**src/rtl/arith_issue_queue_if.sv**
```systemverilog
// arith_issue_queue_if: dispatch, wakeup, recall and issue signals of the ALU issue queue.
// Lane 0 of every two-lane bundle is the older instruction.
interface arith_issue_queue_if #(
    parameter int AW = 5,
    parameter int REG_W = 6
);
    logic [1:0] disp_valid;
    logic disp_ready;
    logic [1:0][3:0] disp_alu_op;
    logic [1:0][REG_W-1:0] disp_rs1;
    logic [1:0][REG_W-1:0] disp_rs2;
    logic [1:0] disp_rs1_rdy;
    logic [1:0] disp_rs2_rdy;
    logic [1:0] disp_uses_imm;
    logic [1:0][31:0] disp_imm;
    logic [1:0][REG_W-1:0] disp_rd;
    logic [1:0] disp_uses_rd;
    logic [1:0][AW-1:0] disp_al_addr;
    logic [1:0] wb_valid;
    logic [1:0][REG_W-1:0] wb_rd;
    logic [1:0] wb_uses_rd;
    logic if_recall;
    logic [AW-1:0] new_front;
    logic [AW-1:0] back;
    logic [1:0] iss_valid;
    logic [1:0][3:0] iss_alu_op;
    logic [1:0][REG_W-1:0] iss_rs1;
    logic [1:0][REG_W-1:0] iss_rs2;
    logic [1:0] iss_uses_imm;
    logic [1:0][31:0] iss_imm;
    logic [1:0][REG_W-1:0] iss_rd;
    logic [1:0] iss_uses_rd;
    logic [1:0][AW-1:0] iss_al_addr;

    modport master (
        output disp_valid, disp_alu_op, disp_rs1, disp_rs2, disp_rs1_rdy, disp_rs2_rdy,
               disp_uses_imm, disp_imm, disp_rd, disp_uses_rd, disp_al_addr,
               wb_valid, wb_rd, wb_uses_rd, if_recall, new_front, back,
        input  disp_ready, iss_valid, iss_alu_op, iss_rs1, iss_rs2, iss_uses_imm, iss_imm,
               iss_rd, iss_uses_rd, iss_al_addr
    );

    modport slave (
        input  disp_valid, disp_alu_op, disp_rs1, disp_rs2, disp_rs1_rdy, disp_rs2_rdy,
               disp_uses_imm, disp_imm, disp_rd, disp_uses_rd, disp_al_addr,
               wb_valid, wb_rd, wb_uses_rd, if_recall, new_front, back,
        output disp_ready, iss_valid, iss_alu_op, iss_rs1, iss_rs2, iss_uses_imm, iss_imm,
               iss_rd, iss_uses_rd, iss_al_addr
    );
endinterface

```
**src/rtl/arith_issue_queue.sv**
```systemverilog
// arith_issue_queue: dual-dispatch, dual-issue wakeup/select queue for integer ALU ops.
// Entries carry a wrapping age stamp; the two oldest ready entries issue each cycle.
module arith_issue_queue #(
    parameter int DEPTH = 8,
    parameter int AL_SIZE = 32,
    parameter int REG_W = 6
) (
    input logic clk,
    input logic rst,
    arith_issue_queue_if.slave io
);
    localparam int AW = $clog2(AL_SIZE);
    localparam int IW = $clog2(DEPTH);
    localparam int CW = IW + 1;
    localparam int GW = 16;

    typedef struct packed {
        logic [3:0] alu_op;
        logic [REG_W-1:0] rs1;
        logic [REG_W-1:0] rs2;
        logic rs1_rdy;
        logic rs2_rdy;
        logic uses_imm;
        logic [31:0] imm;
        logic [REG_W-1:0] rd;
        logic uses_rd;
        logic [AW-1:0] al;
        logic [GW-1:0] age;
    } entry_t;

    logic [DEPTH-1:0] valid;
    entry_t ent [DEPTH];
    logic [CW-1:0] count;
    logic [GW-1:0] age_ctr;
    logic [DEPTH-1:0] elig, first, second, sq, rm;
    logic [CW-1:0] rank [DEPTH];
    logic [IW-1:0] sel [2];
    logic [1:0] found, go, we;
    logic [IW-1:0] f0, f1;
    logic [IW-1:0] slot [2];
    entry_t new_ent [2];
    logic [CW-1:0] n_disp, n_rm;

    function automatic logic woke(input logic [REG_W-1:0] tag);
        woke = tag == '0;
        for (int k = 0; k < 2; k++)
            woke |= io.wb_valid[k] && io.wb_uses_rd[k] && io.wb_rd[k] == tag;
    endfunction

    function automatic logic squashed(input logic [AW-1:0] al);
        logic [AW-1:0] off, len;
        off = al - io.new_front;
        len = io.back - io.new_front;
        squashed = io.if_recall && off < len;
    endfunction

    // Sign of the wrapped difference orders stamps as long as live entries span < 2^(GW-1).
    function automatic logic older(input logic [GW-1:0] a, input logic [GW-1:0] b);
        logic [GW-1:0] d;
        d = a - b;
        older = d[GW-1];
    endfunction

    assign io.disp_ready = count <= CW'(DEPTH - 2);

    always_comb begin
        elig = '0;
        sq = '0;
        first = '0;
        second = '0;
        sel[0] = '0;
        sel[1] = '0;
        n_rm = '0;
        for (int i = 0; i < DEPTH; i++) begin
            elig[i] = valid[i] && ent[i].rs1_rdy && ent[i].rs2_rdy;
            sq[i] = valid[i] && squashed(ent[i].al);
        end
        for (int i = 0; i < DEPTH; i++) begin
            rank[i] = '0;
            for (int j = 0; j < DEPTH; j++)
                if (j != i && elig[j] && older(ent[j].age, ent[i].age))
                    rank[i] = rank[i] + CW'(1);
            first[i] = elig[i] && rank[i] == '0;
            second[i] = elig[i] && rank[i] == CW'(1);
            if (first[i]) sel[0] = IW'(i);
            if (second[i]) sel[1] = IW'(i);
        end
        found = {|second, |first};
        go = {found[1] && !sq[sel[1]], found[0] && !sq[sel[0]]};
        rm = first | second | sq;
        for (int i = 0; i < DEPTH; i++)
            n_rm = n_rm + CW'(rm[i]);
    end

    always_comb begin
        f0 = '0;
        f1 = '0;
        we = '0;
        for (int i = DEPTH - 1; i >= 0; i--)
            if (!valid[i]) begin
                f1 = f0;
                f0 = IW'(i);
            end
        for (int l = 0; l < 2; l++) begin
            we[l] = io.disp_valid[l] && io.disp_ready && !io.if_recall;
            new_ent[l] = '0;
            new_ent[l].alu_op = io.disp_alu_op[l];
            new_ent[l].rs1 = io.disp_rs1[l];
            new_ent[l].rs2 = io.disp_rs2[l];
            new_ent[l].rs1_rdy = io.disp_rs1_rdy[l] || woke(io.disp_rs1[l]);
            new_ent[l].rs2_rdy = io.disp_uses_imm[l] || io.disp_rs2_rdy[l] || woke(io.disp_rs2[l]);
            new_ent[l].uses_imm = io.disp_uses_imm[l];
            new_ent[l].imm = io.disp_imm[l];
            new_ent[l].rd = io.disp_rd[l];
            new_ent[l].uses_rd = io.disp_uses_rd[l];
            new_ent[l].al = io.disp_al_addr[l];
        end
        new_ent[0].age = age_ctr;
        new_ent[1].age = age_ctr + GW'(we[0]);
        slot[0] = f0;
        slot[1] = we[0] ? f1 : f0;
        n_disp = CW'(we[0]) + CW'(we[1]);
    end

    always_ff @(posedge clk) begin
        if (rst) begin
            valid <= '0;
            count <= '0;
            age_ctr <= '0;
            io.iss_valid <= '0;
            io.iss_alu_op <= '0;
            io.iss_rs1 <= '0;
            io.iss_rs2 <= '0;
            io.iss_uses_imm <= '0;
            io.iss_imm <= '0;
            io.iss_rd <= '0;
            io.iss_uses_rd <= '0;
            io.iss_al_addr <= '0;
        end else begin
            for (int i = 0; i < DEPTH; i++)
                if (rm[i]) valid[i] <= 1'b0;
                else begin
                    ent[i].rs1_rdy <= ent[i].rs1_rdy || woke(ent[i].rs1);
                    ent[i].rs2_rdy <= ent[i].rs2_rdy || woke(ent[i].rs2);
                end
            for (int l = 0; l < 2; l++)
                if (we[l]) begin
                    valid[slot[l]] <= 1'b1;
                    ent[slot[l]] <= new_ent[l];
                end
            count <= count + n_disp - n_rm;
            age_ctr <= age_ctr + GW'(n_disp);
            io.iss_valid <= go;
            for (int k = 0; k < 2; k++)
                if (go[k]) begin
                    io.iss_alu_op[k] <= ent[sel[k]].alu_op;
                    io.iss_rs1[k] <= ent[sel[k]].rs1;
                    io.iss_rs2[k] <= ent[sel[k]].rs2;
                    io.iss_uses_imm[k] <= ent[sel[k]].uses_imm;
                    io.iss_imm[k] <= ent[sel[k]].imm;
                    io.iss_rd[k] <= ent[sel[k]].rd;
                    io.iss_uses_rd[k] <= ent[sel[k]].uses_rd;
                    io.iss_al_addr[k] <= ent[sel[k]].al;
                end
        end
    end
endmodule
```
**src/flat_wrapper.sv**
```systemverilog
// flat-port wrapper written by rule: the top's interface ports become plain ports
module arith_issue_queue_flat 
#(
    parameter int DEPTH = 8,
    parameter int AL_SIZE = 32,
    parameter int REG_W = 6
)
  (clk, rst, io_disp_valid, io_disp_alu_op, io_disp_rs1, io_disp_rs2, io_disp_rs1_rdy, io_disp_rs2_rdy, io_disp_uses_imm, io_disp_imm, io_disp_rd, io_disp_uses_rd, io_disp_al_addr, io_wb_valid, io_wb_rd, io_wb_uses_rd, io_if_recall, io_new_front, io_back, io_disp_ready, io_iss_valid, io_iss_alu_op, io_iss_rs1, io_iss_rs2, io_iss_uses_imm, io_iss_imm, io_iss_rd, io_iss_uses_rd, io_iss_al_addr);
  arith_issue_queue_if #(.REG_W(REG_W)) io_i ();
  input logic clk;
  input logic rst;
  input wire logic [$bits(io_i.disp_valid)-1:0] io_disp_valid;
  input wire logic [$bits(io_i.disp_alu_op)-1:0] io_disp_alu_op;
  input wire logic [$bits(io_i.disp_rs1)-1:0] io_disp_rs1;
  input wire logic [$bits(io_i.disp_rs2)-1:0] io_disp_rs2;
  input wire logic [$bits(io_i.disp_rs1_rdy)-1:0] io_disp_rs1_rdy;
  input wire logic [$bits(io_i.disp_rs2_rdy)-1:0] io_disp_rs2_rdy;
  input wire logic [$bits(io_i.disp_uses_imm)-1:0] io_disp_uses_imm;
  input wire logic [$bits(io_i.disp_imm)-1:0] io_disp_imm;
  input wire logic [$bits(io_i.disp_rd)-1:0] io_disp_rd;
  input wire logic [$bits(io_i.disp_uses_rd)-1:0] io_disp_uses_rd;
  input wire logic [$bits(io_i.disp_al_addr)-1:0] io_disp_al_addr;
  input wire logic [$bits(io_i.wb_valid)-1:0] io_wb_valid;
  input wire logic [$bits(io_i.wb_rd)-1:0] io_wb_rd;
  input wire logic [$bits(io_i.wb_uses_rd)-1:0] io_wb_uses_rd;
  input wire logic [$bits(io_i.if_recall)-1:0] io_if_recall;
  input wire logic [$bits(io_i.new_front)-1:0] io_new_front;
  input wire logic [$bits(io_i.back)-1:0] io_back;
  output wire logic [$bits(io_i.disp_ready)-1:0] io_disp_ready;
  output wire logic [$bits(io_i.iss_valid)-1:0] io_iss_valid;
  output wire logic [$bits(io_i.iss_alu_op)-1:0] io_iss_alu_op;
  output wire logic [$bits(io_i.iss_rs1)-1:0] io_iss_rs1;
  output wire logic [$bits(io_i.iss_rs2)-1:0] io_iss_rs2;
  output wire logic [$bits(io_i.iss_uses_imm)-1:0] io_iss_uses_imm;
  output wire logic [$bits(io_i.iss_imm)-1:0] io_iss_imm;
  output wire logic [$bits(io_i.iss_rd)-1:0] io_iss_rd;
  output wire logic [$bits(io_i.iss_uses_rd)-1:0] io_iss_uses_rd;
  output wire logic [$bits(io_i.iss_al_addr)-1:0] io_iss_al_addr;
  assign io_i.disp_valid = io_disp_valid;
  assign io_i.disp_alu_op = io_disp_alu_op;
  assign io_i.disp_rs1 = io_disp_rs1;
  assign io_i.disp_rs2 = io_disp_rs2;
  assign io_i.disp_rs1_rdy = io_disp_rs1_rdy;
  assign io_i.disp_rs2_rdy = io_disp_rs2_rdy;
  assign io_i.disp_uses_imm = io_disp_uses_imm;
  assign io_i.disp_imm = io_disp_imm;
  assign io_i.disp_rd = io_disp_rd;
  assign io_i.disp_uses_rd = io_disp_uses_rd;
  assign io_i.disp_al_addr = io_disp_al_addr;
  assign io_i.wb_valid = io_wb_valid;
  assign io_i.wb_rd = io_wb_rd;
  assign io_i.wb_uses_rd = io_wb_uses_rd;
  assign io_i.if_recall = io_if_recall;
  assign io_i.new_front = io_new_front;
  assign io_i.back = io_back;
  assign io_disp_ready = io_i.disp_ready;
  assign io_iss_valid = io_i.iss_valid;
  assign io_iss_alu_op = io_i.iss_alu_op;
  assign io_iss_rs1 = io_i.iss_rs1;
  assign io_iss_rs2 = io_i.iss_rs2;
  assign io_iss_uses_imm = io_i.iss_uses_imm;
  assign io_iss_imm = io_i.iss_imm;
  assign io_iss_rd = io_i.iss_rd;
  assign io_iss_uses_rd = io_i.iss_uses_rd;
  assign io_iss_al_addr = io_i.iss_al_addr;
  arith_issue_queue #(.DEPTH(DEPTH), .AL_SIZE(AL_SIZE), .REG_W(REG_W)) u_core (.clk(clk), .rst(rst), .io(io_i));
endmodule
```
**config.mk**
```make
export PLATFORM = ihp-sg13g2
export DESIGN_NAME = arith_issue_queue_flat
export DESIGN_NICKNAME = d
export VERILOG_FILES = /design/src/rtl/arith_issue_queue_if.sv /design/src/rtl/arith_issue_queue.sv /design/src/flat_wrapper.sv
export SDC_FILE = /design/constraint.sdc
export NUM_CORES = 2
export LEC_CHECK = 0
export ABC_CLOCK_PERIOD_IN_PS = 4700
export BUFFER_PORTS_ARGS = -buffer_cell sg13g2_buf_2
export CORE_MARGIN = 30
export CORE_UTILIZATION = 55
export DETAILED_ROUTE_END_ITERATION = 8
export GPL_TIMING_DRIVEN = 0
export PLACE_DENSITY_LB_ADDON = 0.08
export SLEW_MARGIN = 15
export SYNTH_ARGS = -nofsm -noshare
export SYNTH_HDL_FRONTEND = slang
export SYNTH_SLANG_ARGS = --single-unit
```
**constraint.sdc**
```tcl
create_clock -name clk -period 4.7 [get_ports clk]
set_clock_uncertainty 0.05 [all_clocks]
set_input_delay 0.94 -clock clk [delete_from_list [all_inputs] [get_ports clk]]
set_output_delay 0.94 -clock clk [all_outputs]
set_load 0.005 [all_outputs]
```
---- Yosys cells after proc, flatten, opt, wreduce, memory -nomap -nowiden ----
Memories as Yosys holds them, arrays and structs flattened. A register that Yosys moved wholly into a read port is not among the register bits.
Cells that the tools add are included.
storage, ports and cells
  input port bits ......................... 157
  RAM bits ................................ 632
  ROM bits ................................ 0
  bits in registers ....................... 30
  word-level logic and storage cells ...... 589
  memories ................................ 1
  bits in latches ......................... 0
memories
  name        depth  bits a word  read ports  clocked after memory_dff  wr ports  RTL line                 text
  u_core.ent  8      79           10          2                         10        arith_issue_queue.sv:32  entry_t ent [DEPTH];
cells by class
  add/sub/neg operators ................... 125
  divide/modulo/power cells ............... 0
  multiplexer cells ....................... 143
  multiply operators ...................... 0
  eq/ne operators ......................... 48
  $lt $le $gt $ge ......................... 15
  shift operators ......................... 0
  bitwise operators ....................... 44
  reductions and logical operators ........ 209
operator list
  cell                   count
  $sub A16 B16 Y16       56
  $eq A6 B6 Y1           40
  $mux W4                48
  $add A4 B1 Y4 const B  42
  $logic_and A1 B1 Y1    154
  $logic_not A6 Y1       20
  $mux W3                28
  $mux W1                60
  $sub A5 B5 Y5          9
  $lt A5 B5 Y1           8
  $or A1 B1 Y1           40
  $eq A4 B1 Y1 const B   8
  $logic_not A4 Y1       8
  $or A8 B8 Y8           4
  $add A4 B1 Y4          6
  $mux W8                3
  $logic_or A1 B1 Y1     22
  $add A16 B1 Y16        1
  $add A16 B4 Y16        1
  $lt A3 B4 Y1 const B   4
  $reduce_or A8 Y1       2
  $add A1 B1 Y2 const B  6
  $bmux W1 S3            2
  $demux W1 S3           2
  6 further kinds        10

---- Depth between registers and ports, before layout ----
An unclocked memory read counts as a cell.
  depth after elaboration ................. 30
  gate-level depth with buffers ........... 31

---- Least setup slack after synthesis ----
No wires, ideal clock.
  path kind ............................... input port to flip-flop
  start point ............................. input io_new_front[1]
  end point ............................... register u_core.count[3]
  library setup time ...................... 123 ps
  cell stages on the path ................. 26
  data required time ...................... 4527 ps
  buffers on the path ..................... 4
  data arrival time ....................... 3581 ps
  slack ................................... 946 ps
  cell sequence ........................... buf_1 -> buf_2 -> nor2b_1 -> mux2_1 -> a221oi_1 -> a21o_1 -> a21oi_1 -> a21o_1 -> o21ai_1 -> o21ai_1 -> a21oi_1 -> nor2_1 -> and2_1 -> a221oi_1 -> buf_2 -> xnor2_1 -> o21ai_1 -> buf_4 -> xnor2_1 -> xnor2_1 -> xnor2_1 -> o21ai_1 -> a21o_1 -> xor2_1 -> xnor2_1 -> nor2_2
between the ends
  word-level cells in the longest chain between the ends .. 13
ends and longest elaborated chain
  item                                     RTL line                                          text
  from (decl)                              flat_wrapper.sv:27                                input wire logic [$bits(io_i.new_front)-1:0] io_new_front;
  $sub A5 B5 Y5, on equally long branches  arith_issue_queue.sv:52, arith_issue_queue.sv:53
  $lt A5 B5 Y1                             arith_issue_queue.sv:54                           squashed = io.if_recall && off < len;
  $logic_and A1 B1 Y1                      arith_issue_queue.sv:54
  $logic_and A1 B1 Y1                      arith_issue_queue.sv:76                           sq[i] = valid[i] && squashed(ent[i].al);
  $or A8 B8 Y8 *                           arith_issue_queue.sv:90                           rm = first | second | sq;
  $add A1 B1 Y2                            arith_issue_queue.sv:92                           n_rm = n_rm + CW'(rm[i]);
  $add A4 B1 Y4 (5 in a row)               arith_issue_queue.sv:92
  $add A4 B1 Y4 *                          arith_issue_queue.sv:92
  $sub A4 B4 Y4 *                          arith_issue_queue.sv:151                          count <= count + n_disp - n_rm;
  to (signal assigned)                     arith_issue_queue.sv:151
  to (decl)                                arith_issue_queue.sv:33                           logic [CW-1:0] count;
Every way passes the cells marked *; elsewhere a longest branch is shown, timed or not.
A chain may end at the register's enable or synchronous reset.

==> results.py <==
metrics = {
    "logic_synthesis": {
        "syn-cell-area_um2": 122000,
        "synth_seq_area_share": 0.314,
        "synth-compound-area-share": 0.190,
        "netlist-cell-type-count": 41,
        "synth_mux_area_frac": 0.0664,
        "synth-xor-area-share": 0.0695,
        "synth_comb_area_leader": "simple AND/OR/NAND/NOR gates",
        "postSynthRegisterBits": 784,
        "synth.yosys.warnings": 1,
        "synth-simple-area-share": 0.244,
        "post_synth.cell_area_avg_um2": 13.5,
        "netlist_instances": 9037,
    },
    "detailed_routing": {
        "drc": 0,
        "drt-vias-per-instance": 7.34,
        "detailedRoute.firstIterationViolations": 9900,
        "routed_wirelength_um": 485000,
        "detailroute.via_count": 79900,
        "drt_pre_antenna_iters": 6,
        "detail-route-antenna-nets": 0,
        "average_routed_wire_per_standard_cell_um": 44.6,
    },
    "timing": {
        "fin_crit_sh": 0.993,
        "fmax_mhz": 214,
        "finalHoldViolations": 0,
        "post-route-min-period_ps": 4670,
        "timing.max_slew.rel_slack": 0.709,
        "final_critical_path_setup_slack_ps": 31.2,
        "pins_over_their_fanout_limit": 2,
        "rsz0062_at_grt": "true",
        "final_count_of_pins_violating_max_slew": 0,
        "max_slew.worst_pin.slew_ps": 730,
        "setup_violations": 0,
    },
    "layout": {
        "post_route_cells_drive_above_1_share": 0.103,
        "fillCellCount": 11500,
        "design_area_um2": 144000,
        "layout.nets": 11000,
        "layout-area-overhead-vs-synth_pct": 17.7,
        "multiInputGateArea_um2": 70000,
        "register_area_um2": 38400,
    },
    "clock_tree": {
        "clock_tree.root_cell": "sg13g2_buf_16",
        "cts_max_path_buffers": 3,
        "tritoncts.num_buffers": 115,
        "cts_tree": "built",
        "clk_transition_reported_paths_ps": 30,
        "cts.sink_count": 784,
        "htreeDepth": 4,
        "clk_latency_ps": 380,
    },
    "power_and_ir_drop": {
        "leakage_power_summed_over_all_cells_nw": 5670,
        "comb_power_share": 0.296,
        "internal-power_mw": 17.6,
        "vdd_drop_max_mv": 6.74,
        "p_per_area_nw_per_um2": 170,
        "p_sw_frac": 0.278,
        "power.net_switching_mw": 6.79,
        "power_frac_clock": 0.253,
        "sequentialPowerShare": 0.451,
    },
    "place": {
        "port_buffers": 137,
        "hpwlAfterDp_um": 400000,
        "dp_worst_setup_slack_ps": -1830,
        "gpl.final_weighted_congestion": 0.658,
        "placement.cell_area_um2": 134000,
    },
    "critical_path": {
        "worstSetupStartpointType": "flip-flop",
        "worst_path_largest_cell_delay_ps": 390,
        "worstReg2RegStart": "u_core.ent[2][14]$_DFFE_PP_",
        "worst-path-buf-inv": 11,
        "critPathMaxFanout": 8,
        "crit_required_ps": 4890,
        "timing.rr.end": "u_core.io.iss_rs1[0]$_SDFFE_PP0P_",
        "crit_slowest_cell": "sg13g2_a221oi_1",
        "critPathCaptureType": "flip-flop",
        "worst_r2r_path_depth": 32,
        "critPathTopFamily": "compound AO/OA/AOI/OAI gates",
        "critical_path_class": "reg2reg",
        "critPathMostFrequentCell": "sg13g2_o21ai_1",
        "worst_ep_arrival_time_ps": 4860,
        "regToRegSetupSlack_ps": 30,
    },
    "grt": {
        "grt_usage": 0.213,
        "maximum_number_of_pins_on_one_net_before_global_route_repair": 17,
        "first_global_vias": 71600,
        "wire_length_of_the_first_global_routing_pass_um": 652000,
        "grt-ovfl-total": 0,
        "initial_antenna_violation_count": 8,
    },
    "floorplanning": {
        "chipWidth_um": 531,
        "die_area_um2": 282000,
        "floorplan.core_area_um2": 221000,
        "placement_rows": 124,
        "tap_cells": 0,
        "die_height_um": 531,
        "num_io_pins": 282,
        "initial_core_util": 0.554,
    },
    "job": {
        "max_cap_violations": 0,
    },
    "hold_path": {
        "min-delay-start": "u_core.io.iss_al_addr[1]$_SDFFE_PP0P_",
        "hold_path.class": "reg2reg",
        "number_of_instances_on_the_worst_hold_path": 2,
        "min_delay_worst_endpoint": "u_core.io.iss_al_addr[1]$_SDFFE_PP0P_",
    },
    "status": {
        "violated_checks": "fanout limit",
        "outcome": "finished with violations",
    },
}
power by group through the flow:
stage               Clock (mW)  Combinational, mW  Sequential [mW]
floorplan                    0               4.21             11.0
global placement             0               6.08             11.0
detailed placement           0               6.48             11.1
CTS                       6.11               6.75             11.0
global route              6.34               7.61             11.1
finish                    6.18               7.24             11.0
final cells by class:
class	count	share of cell area
plain buffers	1295	0.0926
tie cells	784	0.0396
diodes	3	0.000114
repair buffers	953	0.0633
inverters	235	0.00953
multi-input cells	6707	0.487
flip-flops and latches	784	0.267
clock buffers	129	0.0407
metrics by stage:
step           hold slack (ps)  power, mW  TNS, ps  instances  utilization
3_5_place_dp               236       17.6  -191040      10700        0.608
3_3_place_gp               230       17.1   -34600       9957        0.585
5_1_grt                    258       25.0     -728      10900        0.651
4_1_cts                    243       23.9    -7.59      10800        0.642
6_report                   242       24.4        0      10900        0.651
2_1_floorplan              220       15.2        0       9820            -
layer usage:
layer / vias up / wire (um) / global-route usage
Metal3: 7620 / 196000 / 0.316
Metal2: 36900 / 183000 / 0.451
Metal4: 771 / 96700 / 0.0980
Metal1: 34700 / - / -
Metal5: - / 9280 / 0.00803
how the worst max path moves through the flow:
stage                                           start                                 end  slack, ps  depth (start not counted)
after detailed placement   u_core.ent[4][7]$_DFFE_PP_   u_core.io.iss_rs2[3]$_SDFFE_PP0P_      -1830                         34
after CTS                  u_core.ent[4][7]$_DFFE_PP_  u_core.io.iss_imm[30]$_SDFFE_PP0P_         -8                         35
after global placement    u_core.ent[2][13]$_DFFE_PP_  u_core.io.iss_rs1[11]$_SDFFE_PP0P_       -520                         26
final                     u_core.ent[2][14]$_DFFE_PP_   u_core.io.iss_rs1[0]$_SDFFE_PP0P_         30                         32
after global routing      u_core.ent[1][14]$_DFFE_PP_   u_core.io.iss_rs1[3]$_SDFFE_PP0P_        -40                         32
after floorplan                       io_new_front[1]          u_core.count[3]$_SDFF_PP0_        950                         26
cell usage after synthesis, drive strengths merged:
| cell | instances | area [um^2] |
|---|---|---|
| and2 | 77 | 699 |
| nor3 | 122 | 1140 |
| nand3 | 198 | 1800 |
| a22oi | 673 | 7300 |
| xnor2 | 336 | 4880 |
| or3 | 24 | 305 |
| dfrbpq | 784 | 38400 |
| or4 | 27 | 392 |
| o21ai | 692 | 6280 |
| nor2b | 254 | 2320 |
| a21oi | 539 | 4920 |
| and4 | 24 | 348 |
| nand2 | 1712 | 12400 |
| inv | 235 | 1350 |
| tiehi | 1 | 7.26 |
| and3 | 40 | 508 |
| nor2 | 488 | 3570 |
| a21o | 78 | 991 |
| nand4 | 103 | 1120 |
| mux2 | 168 | 3050 |
| or2 | 47 | 426 |
| nand3b | 30 | 381 |
| mux4 | 133 | 5070 |
| a221oi | 253 | 3670 |
| xor2 | 249 | 3610 |
| nor4 | 139 | 1680 |
| buf | 1310 | 12800 |
| nand2b | 301 | 2730 |
worst min-delay path, cell delays in order (launching register included):
cell	delay (ps)
sg13g2_dfrbpq_1	170
sg13g2_nand2_1	30
sg13g2_a21oi_1	50
sequential cells by signal, indices dropped and copies added, names as in the netlist, 8 cells and up:
signal                 cells
u_core.age_ctr            16
u_core.ent               632
u_core.io.iss_al_addr     10
u_core.io.iss_alu_op       8
u_core.io.iss_imm         64
u_core.io.iss_rd          12
u_core.io.iss_rs1         12
u_core.io.iss_rs2         12
u_core.valid               8
layout by cell type (no fill, tap or decap), types with 35 or more instances in the layout:
master and n:
sg13g2_a21o_1 78, sg13g2_a21oi_1 520, sg13g2_a221oi_1 253, sg13g2_a22oi_1 673
sg13g2_and2_1 75, sg13g2_and3_1 38, sg13g2_buf_1 1409, sg13g2_buf_16 165
sg13g2_buf_2 456, sg13g2_buf_4 194, sg13g2_buf_8 153, sg13g2_dfrbpq_1 781
sg13g2_inv_1 195, sg13g2_inv_2 35, sg13g2_mux2_1 164, sg13g2_mux4_1 133
sg13g2_nand2_1 1693, sg13g2_nand2b_1 297, sg13g2_nand3_1 198, sg13g2_nand4_1 103
sg13g2_nor2_1 471, sg13g2_nor2b_1 246, sg13g2_nor3_1 115, sg13g2_nor4_1 111
sg13g2_o21ai_1 692, sg13g2_or2_1 47, sg13g2_tiehi 784, sg13g2_xnor2_1 336
sg13g2_xor2_1 249
timing repair:
| item | 4_1_cts | 5_1_grt |
|---|---|---|
| gates resized for setup | 249 | 261 |
| hold buffers | 0 | 0 |
| pin swaps | 52 | 100 |
| gates cloned | 0 | 0 |
| setup endpoints to repair | 127 | 126 |
| setup buffers | 43 | 68 |
cells by family (layout without fill, tap and decap cells):
logic type | Yosys count | after routing
and+or+nand+nor | 3586 | 3586
AOI/OAI and AO/OA | 2235 | 2235
buffers and inverters | 1545 | 2612
DFF | 784 | 784
xor gates and xnor gates | 585 | 585
muxes | 301 | 301
other | 1 | 787
Power figures use the tool's default switching activity.
